[src/rtl/unidade_controle_multiciclo.sv]
// -----------------------------------------------------------------------------
// unidade_controle_multiciclo
//
// Multi-cycle control unit for the single-cycle RISC-V datapath
// (parte_operativa). It decodes opcode/funct3/funct7 into the datapath control
// bus. A 3-state sequencer (FETCH -> EXEC -> WB) makes every architectural
// write (PC, register file, data memory) happen on exactly one clock edge per
// instruction. Unsupported encodings and ECALL park the unit in a halt state.
//
// Supported instructions: ADD, SUB, ADDI, LW, SW, ECALL (clean halt).
//
// Ports
//   clk          system clock, rising edge
//   reset        asynchronous, active-high; returns to FETCH, clears status
//                and counters
//   run          level enable, sampled only in FETCH
//   opcode       instruction[6:0]
//   funct3       instruction[14:12]
//   funct7       instruction[31:25]
//   PCWrite      PC update enable (WB only)
//   MemWrite     data memory write enable (WB only, SW)
//   RegWrite     register file write enable (WB only, ADD/SUB/ADDI/LW)
//   ALUSrc       0 = rs2, 1 = immediate (combinational decode)
//   ResultSrc    00 = ALU, 01 = memory (combinational decode)
//   ALUControl   0000 = ADD, 0001 = SUB (combinational decode)
//   halted       sticky, set when the halt state is entered
//   illegal      sticky, set when the halt came from an unsupported encoding
//   instr_count  retired instruction count
//   cycle_count  cycles spent outside the halt state
//
// Configuration
//   CTRL_PERF_COUNTERS_EN  when defined, instr_count/cycle_count are real
//                          32-bit wrapping counters; otherwise both outputs
//                          are tied to zero and no counter flops exist.
// -----------------------------------------------------------------------------
module unidade_controle_multiciclo (
    input  logic        clk,
    input  logic        reset,
    input  logic        run,
    input  logic [6:0]  opcode,
    input  logic [2:0]  funct3,
    input  logic [6:0]  funct7,
    output logic        PCWrite,
    output logic        MemWrite,
    output logic        RegWrite,
    output logic        ALUSrc,
    output logic [1:0]  ResultSrc,
    output logic [3:0]  ALUControl,
    output logic        halted,
    output logic        illegal,
    output logic [31:0] instr_count,
    output logic [31:0] cycle_count
);

    localparam logic [6:0] OP_RTYPE  = 7'b0110011;
    localparam logic [6:0] OP_IMM    = 7'b0010011;
    localparam logic [6:0] OP_LOAD   = 7'b0000011;
    localparam logic [6:0] OP_STORE  = 7'b0100011;
    localparam logic [6:0] OP_SYSTEM = 7'b1110011;

    localparam logic [2:0] F3_ADD    = 3'b000;
    localparam logic [2:0] F3_WORD   = 3'b010;
    localparam logic [6:0] F7_ADD    = 7'b0000000;
    localparam logic [6:0] F7_SUB    = 7'b0100000;

    localparam logic [3:0] ALU_ADD   = 4'b0000;
    localparam logic [3:0] ALU_SUB   = 4'b0001;
    localparam logic [1:0] RES_ALU   = 2'b00;
    localparam logic [1:0] RES_MEM   = 2'b01;

    typedef enum logic [1:0] {
        S_FETCH = 2'b00,
        S_EXEC  = 2'b01,
        S_WB    = 2'b10,
        S_HALT  = 2'b11
    } state_t;

    state_t state;
    state_t state_next;

    // Decode results, independent of the sequencer state.
    logic dec_legal;      // supported, non-halting instruction
    logic dec_ecall;      // clean halt request
    logic dec_reg_write;  // instruction writes rd
    logic dec_mem_write;  // instruction writes data memory

    // ------------------------------------------------------------------
    // Instruction decode. Anything not matched leaves dec_legal at 0 and
    // the datapath controls at their neutral ADD/rs2/ALU values.
    // ------------------------------------------------------------------
    always_comb begin
        dec_legal     = 1'b0;
        dec_ecall     = 1'b0;
        dec_reg_write = 1'b0;
        dec_mem_write = 1'b0;
        ALUSrc        = 1'b0;
        ResultSrc     = RES_ALU;
        ALUControl    = ALU_ADD;

        case (opcode)
            OP_RTYPE: begin
                if (funct3 == F3_ADD) begin
                    if (funct7 == F7_ADD) begin
                        dec_legal     = 1'b1;
                        dec_reg_write = 1'b1;
                    end else if (funct7 == F7_SUB) begin
                        dec_legal     = 1'b1;
                        dec_reg_write = 1'b1;
                        ALUControl    = ALU_SUB;
                    end
                end
            end
            OP_IMM: begin
                if (funct3 == F3_ADD) begin
                    dec_legal     = 1'b1;
                    dec_reg_write = 1'b1;
                    ALUSrc        = 1'b1;
                end
            end
            OP_LOAD: begin
                if (funct3 == F3_WORD) begin
                    dec_legal     = 1'b1;
                    dec_reg_write = 1'b1;
                    ALUSrc        = 1'b1;
                    ResultSrc     = RES_MEM;
                end
            end
            OP_STORE: begin
                if (funct3 == F3_WORD) begin
                    dec_legal     = 1'b1;
                    dec_mem_write = 1'b1;
                    ALUSrc        = 1'b1;
                end
            end
            OP_SYSTEM: begin
                // Only the rest of the word beyond funct3 is ignored here,
                // so any SYSTEM/000 encoding is treated as a clean stop.
                if (funct3 == F3_ADD) begin
                    dec_ecall = 1'b1;
                end
            end
            default: ;
        endcase
    end

    // ------------------------------------------------------------------
    // Sequencer state register. Because the write enables are decoded
    // from this register, an asynchronous reset drops them immediately.
    // ------------------------------------------------------------------
    always_ff @(posedge clk or posedge reset) begin
        if (reset) begin
            state <= S_FETCH;
        end else begin
            state <= state_next;
        end
    end

    // ------------------------------------------------------------------
    // Next-state and write-enable logic. Enables exist only in WB so PC,
    // register file and memory commit together on the edge leaving WB.
    // ------------------------------------------------------------------
    always_comb begin
        state_next = state;
        PCWrite    = 1'b0;
        RegWrite   = 1'b0;
        MemWrite   = 1'b0;

        case (state)
            S_FETCH: begin
                if (run) begin
                    state_next = S_EXEC;
                end
            end
            S_EXEC: begin
                // Illegal and ECALL never reach WB, so they cannot write
                // anything nor advance the PC.
                if (dec_legal) begin
                    state_next = S_WB;
                end else begin
                    state_next = S_HALT;
                end
            end
            S_WB: begin
                PCWrite    = 1'b1;
                RegWrite   = dec_reg_write;
                MemWrite   = dec_mem_write;
                state_next = S_FETCH;
            end
            S_HALT: begin
                state_next = S_HALT;
            end
            default: begin
                state_next = S_FETCH;
            end
        endcase
    end

    // ------------------------------------------------------------------
    // Sticky halt status, captured on the edge that enters HALT.
    // ------------------------------------------------------------------
    always_ff @(posedge clk or posedge reset) begin
        if (reset) begin
            halted  <= 1'b0;
            illegal <= 1'b0;
        end else if (state == S_EXEC && !dec_legal) begin
            halted  <= 1'b1;
            illegal <= !dec_ecall;
        end
    end

`ifdef CTRL_PERF_COUNTERS_EN
    // ------------------------------------------------------------------
    // Performance counters. Both wrap silently and freeze in HALT; stalled
    // FETCH cycles count towards cycle_count.
    // ------------------------------------------------------------------
    always_ff @(posedge clk or posedge reset) begin
        if (reset) begin
            instr_count <= 32'h0;
            cycle_count <= 32'h0;
        end else begin
            if (state != S_HALT) begin
                cycle_count <= cycle_count + 32'd1;
            end
            if (state == S_WB) begin
                instr_count <= instr_count + 32'd1;
            end
        end
    end
`else
    assign instr_count = 32'h0;
    assign cycle_count = 32'h0;
`endif

endmodule

[config.mk]
export PLATFORM = asap7
export DESIGN_NAME = unidade_controle_multiciclo
export DESIGN_NICKNAME = d
export VERILOG_FILES = /design/src/rtl/unidade_controle_multiciclo.sv
export SDC_FILE = /design/constraint.sdc
export NUM_CORES = 1
export LEC_CHECK = 0
export BUFFER_PORTS_ARGS = -buffer_cell BUFx2_ASAP7_75t_R
export CAP_MARGIN = 20
export CORE_ASPECT_RATIO = 0.7
export CORE_MARGIN = 1.2
export CORE_UTILIZATION = 25
export CORNER = BC
export DETAILED_ROUTE_END_ITERATION = 6
export PLACE_DENSITY = 0.65
export SLEW_MARGIN = 10
export SYNTH_ARGS = -nofsm -noshare
export SYNTH_HDL_FRONTEND = slang
export SYNTH_SLANG_ARGS = --single-unit
export TNS_END_PERCENT = 50
[constraint.sdc]
# times in ps, capacitances in fF
create_clock -name clk -period 180 [get_ports clk]
set_input_delay 36 -clock clk [delete_from_list [all_inputs] [get_ports clk]]
set_output_delay 36 -clock clk [all_outputs]
set_load 10 [all_outputs]
* After elaboration in Yosys (flattened, before gate mapping)
Index checks and enable logic that the tools add are counted.
Operators by class: $add $sub $neg 0, divide/modulo/power cells 0, shift-type cells 0, equality and inequality tests 11, muxes and demuxes 22, bitwise operators 0, reductions and logical operators 7, magnitude comparators 0, multiply operators 0
Operator list (count):
- $eq 7x6->1 const B | 3
- $mux 1 | 17
- $pmux 2 s4 | 1
- $eq 7x2->1 const B | 1
- $eq 7x5->1 const B | 1
- $eq 7x7->1 const B | 1
- $logic_not 7->1 | 1
- $pmux 1 s3 | 2
- $eq 2x2->1 const B | 2
- $eq 3x2->1 const B | 1
- $logic_not 3->1 | 1
- $eq 2x1->1 const B | 1
- $logic_not 1->1 | 2
- $logic_not 2->1 | 1
- $mux 2 | 1
- $ne 2x2->1 const B | 1
- $pmux 1 s2 | 1
- $reduce_or 2->1 | 1
- $logic_and 1x1->1 | 1
Storage, ports and cells: register bits after elaboration 4, output and inout port bits 76, memories kept 0, bits in read-only memories 0, bits in latches 0, memory bits (writable) 0

* Logic depth before layout (Yosys ltp)
Gate-level depths: netlist of the first run.
depth in word-level cells 7, mapped depth 5, mapped depth without buffers 5

* Worst setup path after synthesis of the first run
Ideal clock, no wire load.
kind input to output, start input port funct3[1], end output port RegWrite, data arrival time 165.5 ps, stages 5, buffers on the path 0, path slack -21.5 ps, cells stage by stage OR3x1 OR5x1 AO21x2 OAI21x1 AND4x2
On the way: word-level cells in the longest chain between the ends 4, elaborated cells between the ends (all ways) 7, those cells by class eq/ne (1); mux (5); reduce/logical (1)
Ends and longest elaborated chain:
- start: declaration | RTL line 41 | input logic [2:0] funct3,
- $eq 3x2->1 or $logic_not 3->1 (tied branches) | RTL line 121, 102, 114
- $mux 1 (on tied branches) | RTL line 121, 102, 114
- $pmux 1 s3 * | RTL line 100 | case (opcode)
- $mux 1 * | RTL line 168 | case (state)
- end: declaration | RTL line 45 | output logic RegWrite,
Every way passes the cells marked *; elsewhere a longest branch is shown, timed or not.

* Final worst setup path of the first run
start input port funct7[4], end output port RegWrite
On the way: word-level cells in the longest chain between the ends 6, elaborated cells between the ends (all ways) 7, those cells by class eq/ne (1); mux (5); reduce/logical (1)
Ends and longest elaborated chain:
- start: declaration | RTL line 42 | input logic [6:0] funct7,
- $eq 7x6->1 | RTL line 106 | end else if (funct7 == F7_SUB) begin
- $mux 1 | RTL line 106
- $mux 1 * | RTL line 103 | if (funct7 == F7_ADD) begin
- $mux 1 * | RTL line 102 | if (funct3 == F3_ADD) begin
- $pmux 1 s3 * | RTL line 100
- $mux 1 * | RTL line 168
Marked as above.

==> impl_metrics.env, run 1 <==
export IMPL_route_m4_wl_um=32
export IMPL_holdWs_ps=14.5
export IMPL_drt_pass1_iter_count=2
export IMPL_fin_ws_ps=-26.2
export IMPL_drc=0
export IMPL_dpl_cell_count=184
export IMPL_ys_types=20
export IMPL_status="complete, but fails checks"
export IMPL_rows=18
export IMPL_maxCapViolations=0
export IMPL_grt_max_degree=6
export IMPL_dieArea_um2=75.2
export IMPL_postCtsHoldBufs=0
export IMPL_ir_drop_v=0.00276
export IMPL_final_common_cell="TIELOx1"
export IMPL_grt_pass1_wl_um=358
export IMPL_place_gp_congestion=0.497
export IMPL_synth_xor_xnor_area_share=0
export IMPL_wl_um=243
export IMPL_diodes=0
export IMPL_avgSynthCellArea_um2=0.0870
export IMPL_die_w_um=9.86
export IMPL_die_height_um=7.62
export IMPL_fmax_mhz=4850
export IMPL_final_cells=188
export IMPL_setup_viol=5
export IMPL_synthCells=112
export IMPL_hold_viol_final=0
export IMPL_slew_violations=0
export IMPL_tightest_slew_ps=35.2
export IMPL_viasPerCell=4.09
export IMPL_cts_buffer_depth=2
export IMPL_leakage_nw=6.82
export IMPL_clkSlewWorstSetupHoldPaths_ps=7
export IMPL_clock_sinks=4
export IMPL_cts_tree="done"
export IMPL_max_slew_margin=0.890
export IMPL_grt_pass1_vias=875
export IMPL_power_switching_mw=0.141
export IMPL_core_um2=36.0
export IMPL_pwr_share_comb=0.690
export IMPL_seq_area_frac_synth=0.156
export IMPL_grt_usage=0.0376
export IMPL_p_seq_frac=0.150
export IMPL_fin_util=0.359
export IMPL_ant_nets=0
export IMPL_cp_end_kind="primary output"
export IMPL_internal_power_mw=0.0714
export IMPL_start_util=0.271
export IMPL_highest_layer="M5"
export IMPL_synth_compound_area_frac=0.0674
export IMPL_swShare=0.663
export IMPL_cp_start_kind="input pin"
export IMPL_wl_m2_um=76
export IMPL_netlist_area_um2=9.74
export IMPL_ys_warn_count=1
export IMPL_drive_gt1_frac=0.309
export IMPL_clkPwrFrac=0.160
export IMPL_port_buffer_count=27
export IMPL_crit_fanout=2
export IMPL_insertion_delay_ps=24
export IMPL_holdCritPathClass="in -> async"
export IMPL_min_period_over_period=1.15
export IMPL_wl_per_cell_um=1.29
export IMPL_htree_num_levels=1
export IMPL_crit_required_ps=144
export IMPL_syn_to_final_growth_pct=32.5
export IMPL_via_count=769
export IMPL_synth_comb_area_leader="buffers and inverters"
export IMPL_ys_ff_latch=4
export IMPL_period_minus_slack_ps=206
export IMPL_powerDensity_nw_per_um2=16400
export IMPL_crit_type="in -> out"
export IMPL_synth_simple_area_share=0.205
export IMPL_total_power_mw=0.212
export IMPL_nets=174
export IMPL_drt_iter0_markers=2
export IMPL_grt_overflow=0
export IMPL_cts_inserted_buffers=3
export IMPL_wl_m3_um=86
export IMPL_crit_arrival_ps=170
export IMPL_cts_root_buf="BUFx2"
export IMPL_fin_skew_ps=0.599
export IMPL_violations="negative setup slack"
export IMPL_rsz0062_at_grt="true"
export IMPL_ios=96
export IMPL_final_cell_mix="TIELOx1, BUFx2, INVx1, BUFx6f, BUFx3"
export IMPL_synthAdderAreaFrac=0
export IMPL_dp_hpwl_um=234
[cell type report]
cell class	instances	area, um^2
clock buffers	3	0.219
fillers	214	23.1
inverters	12	0.554
multi-input cells	26	2.78
flip-flops and latches	4	1.52
well taps	36	1.05
tie cells	72	3.15
repair buffers	35	3.63
[state kept, by name, indices dropped and copies added (netlist names)]
signal and count:
illegal 1, state 2, halted 1
[what timing repair did]
item	4_1_cts	5_1_grt
gates resized for setup	36	2
setup buffers	1	0
endpoints found under the setup margin	5	5
pin swaps	8	0
hold endpoints to repair	0	0
[power groups by stage]
| stage | combinational (mW) | clock (mW) | sequential (mW) |
|---|---|---|---|
| 5_1_grt | 0.150 | 0.0359 | 0.0318 |
| 3_5_place_dp | 0.139 | 0 | 0.0322 |
| 3_3_place_gp | 0.139 | 0 | 0.0322 |
| 6_report | 0.146 | 0.0339 | 0.0317 |
| 4_1_cts | 0.144 | 0.0342 | 0.0317 |
| 2_1_floorplan | 0.157 | 0 | 0.0321 |
[per-layer routing]
metal / vias to the layer above / track usage
M6: 0 / 0
M4: 58 / 0.0202
M1: 290 / -
M7: - / 0
M3: 98 / 0.0639
M5: 0 / 0.0433
M2: 323 / 0.0624
[final timing paths]
path | from | endpoint | slack, ps | cells past startpoint
worst max-delay path | funct7[4] | RegWrite | -26 | 7
worst min-delay path | reset | halted | 15 | 2
worst max register to register | state[0] | illegal | 63 | 4
worst min register to register | state[0] | state[1] | 38 | 1
max in group asynchronous | reset | state[1] | 157 | 2
min in group clk | run | state[0] | 27 | 3
[cells in the mapped netlist]
cell type	count	area [um^2]
AND2x2	1	0.0875
NAND2x1	3	0.262
OAI21x1	1	0.117
OR4x1	4	0.408
NAND3x1	1	0.160
INVx1	12	0.525
OR2x2	1	0.0875
AO21x1	1	0.0875
AND4x2	2	0.233
AO21x2	1	0.102
TIEHIx1	1	0.0437
AOI21x1	3	0.350
AND5x1	1	0.117
OR5x1	1	0.117
NOR2x1	3	0.262
DFFASRHQNx1	4	1.52
OR3x1	1	0.0875
AND3x1	2	0.175
BUFx2	68	4.96
TIELOx1	1	0.0437
[stage by stage]
stage	area, um^2	worst slack [ps]	setup TNS [ps]
6_report	12.9	-26.2	-56.9
4_1_cts	12.8	-25.9	-53.7
3_3_place_gp	11.6	-37.6	-125
2_1_floorplan	12.9	-16.0	-33.5
5_1_grt	12.9	-29.9	-76.0
3_5_place_dp	11.6	-38.9	-128
[logic make-up (layout without fill, tap and decap cells)]
| kind of cell | count (synthesis) | count (layout) |
|---|---|---|
| simple gates | 20 | 20 |
| compound gates | 6 | 6 |
| other cells | 2 | 72 |
| buf+inv | 80 | 50 |
| flops | 4 | 4 |
[critical path: stages]
cell and delay [ps]:
BUFx2 11, OR4x1 25, OR4x1 28, AO21x2 21, OAI21x1 6, AND4x2 25, BUFx6f 16
Note: power is estimated with default switching activity, not from simulation.
==> run 2: changes to the inputs <==
PLACE_DENSITY = 0.72   (was 0.65)
==> run 2 against run 1 <==
The run still ends with negative setup slack unresolved. Power shrank 0.13%. Via count increased by 2.3%. Worst hold slack lost 0.72 ps. Sequential share of layout area barely moved. Die area stayed put. Final cell count rose by 0.53%. Critical path type unchanged. Highest routed layer unchanged.
==> impl_metrics.env, run 2 (synthesis results as in run 1) <==
export IMPL_status="complete, but fails checks"
export IMPL_violations="negative setup slack"
export IMPL_dieArea_um2=75.2
export IMPL_nets=175
export IMPL_final_cell_mix="TIELOx1, BUFx2, BUFx3"
export IMPL_reg_top3="state: 2 flops, halted: 1 flops, illegal: 1 flops"
export IMPL_rows=18
export IMPL_finalSetupTns_ps=-64.2
export IMPL_cts_buffer_depth=2
export IMPL_setup_viol=5
export IMPL_diodes=0
export IMPL_drt_pass1_iter_count=2
export IMPL_leakage_nw=6.84
export IMPL_grt_pass1_vias=854
export IMPL_grt_usage=0.0386
export IMPL_drc=0
export IMPL_ir_drop_v=0.00284
export IMPL_internal_power_mw=0.0708
export IMPL_largest_reg_flops=2
export IMPL_grt_pass1_wl_um=359
export IMPL_fill_cells=200
export IMPL_grt_max_degree=6
export IMPL_crit_arrival_ps=169
export IMPL_powerDensity_nw_per_um2=16500
export IMPL_ant_nets=0
export IMPL_hold_viol_final=0
export IMPL_min_period_over_period=1.14
export IMPL_tightest_slew_ps=35.0
export IMPL_cp_start_kind="input pin"
export IMPL_period_minus_slack_ps=205
export IMPL_viasPerCell=4.16
export IMPL_cts_tree="done"
export IMPL_grt_overflow=0
export IMPL_wl_per_cell_um=1.30
export IMPL_max_slew_margin=0.891
export IMPL_htree_num_levels=1
export IMPL_power_switching_mw=0.141
export IMPL_route_m4_wl_um=32
export IMPL_die_w_um=9.86
export IMPL_die_height_um=7.62
export IMPL_holdCritPathClass="in -> async"
export IMPL_maxCapViolations=0
export IMPL_wl_um=246
export IMPL_fin_skew_ps=0.592
export IMPL_design_area_um2=12.9
export IMPL_clkSlewWorstSetupHoldPaths_ps=7
export IMPL_place_area_um2=11.6
export IMPL_final_common_cell="TIELOx1"
export IMPL_ios=96
export IMPL_drt_iter0_markers=2
export IMPL_crit_fanout=2
export IMPL_slew_violations=0
export IMPL_core_um2=36.0
export IMPL_clock_sinks=4
export IMPL_place_gp_congestion=0.478
export IMPL_largest_register="state"
export IMPL_cts_inserted_buffers=3
export IMPL_swShare=0.666
export IMPL_pwr_share_comb=0.689
export IMPL_clkPwrFrac=0.161
export IMPL_wl_m3_um=83
export IMPL_fin_util=0.358
export IMPL_fmax_mhz=4890
export IMPL_p_seq_frac=0.150
export IMPL_insertion_delay_ps=25
export IMPL_port_buffer_count=27
export IMPL_rsz0062_at_grt="true"
export IMPL_dp_hpwl_um=233
export IMPL_cp_end_kind="primary output"
export IMPL_start_util=0.271
export IMPL_via_count=787
export IMPL_fin_ws_ps=-24.7
export IMPL_crit_type="in -> out"
export IMPL_drive_gt1_frac=0.314
export IMPL_cts_root_buf="BUFx2"
export IMPL_syn_to_final_growth_pct=32.2
export IMPL_crit_required_ps=144
export IMPL_wl_m2_um=68
-- run 2: changes by cell type in the layout (fill, tap and decap cells not counted), sizes merged --
cell	change
BUF	+1
-- run 2: timing repair --
action                     4_1_cts  5_1_grt
setup buffers                    2        0
resized for setup               38        0
pin swaps                       11        1
setup endpoints to repair        5        5
hold buffers                     0        0
hold endpoints to repair         0        0
-- run 2: worst paths after layout --
| check | to | from | depth (start not counted) | slack (ps) |
|---|---|---|---|---|
| setup / recovery | RegWrite | funct3[2] | 7 | -25 |
| hold / removal | halted | reset | 2 | 14 |
| setup reg to reg | illegal | state[0] | 4 | 64 |
| hold reg to reg | state[1] | state[0] | 1 | 38 |
| max in group asynchronous | state[1] | reset | 2 | 157 |
| min in group clk | state[0] | run | 3 | 26 |
-- run 2: worst max-delay path, stage by stage --
cell     delay [ps]
BUFx6f            9
OR3x1            22
OR5x1            30
AO21x2           22
OAI21x1           6
AND4x2           25
BUFx6f           16
-- run 2: layout make-up --
class	instances	area, um^2	area share
Clock buffer	3	0.219	0.0170
Inverter	12	0.554	0.0430
Multi-Input combinational cell	26	2.78	0.216
Sequential cell	4	1.52	0.118
Tap cell	36	1.05	0.0815
Tie cell	72	3.15	0.245
Timing Repair Buffer	36	3.60	0.280
-- run 2: through the flow --
step / hold slack, ps / power (mW) / worst slack (ps) / instances
after floorplan: 31.3 / 0.189 / -16.0 / 182
after global placement: 37.6 / 0.171 / -36.1 / 184
after detailed placement: 37.7 / 0.171 / -37.9 / 184
after CTS: 13.2 / 0.211 / -24.7 / 189
after global routing: 14.0 / 0.217 / -28.0 / 189
final: 13.8 / 0.212 / -24.7 / 189
-- run 2: per-layer routing --
layer | share of wire | vias to the layer above | global-route usage
M1 | - | 292 | -
M2 | 0.28 | 328 | 0.0586
M3 | 0.34 | 104 | 0.0593
M4 | 0.13 | 63 | 0.0228
M5 | 0.25 | 0 | 0.0575
M6 | 0 | 0 | 0
M7 | 0 | - | 0
-- run 2: power groups by stage --
stage | Clock (mW) | Sequential, mW | Combinational [mW]
2_1_floorplan | 0 | 0.0321 | 0.157
3_3_place_gp | 0 | 0.0321 | 0.139
3_5_place_dp | 0 | 0.0322 | 0.139
4_1_cts | 0.0349 | 0.0317 | 0.144
5_1_grt | 0.0360 | 0.0318 | 0.150
6_report | 0.0342 | 0.0317 | 0.146
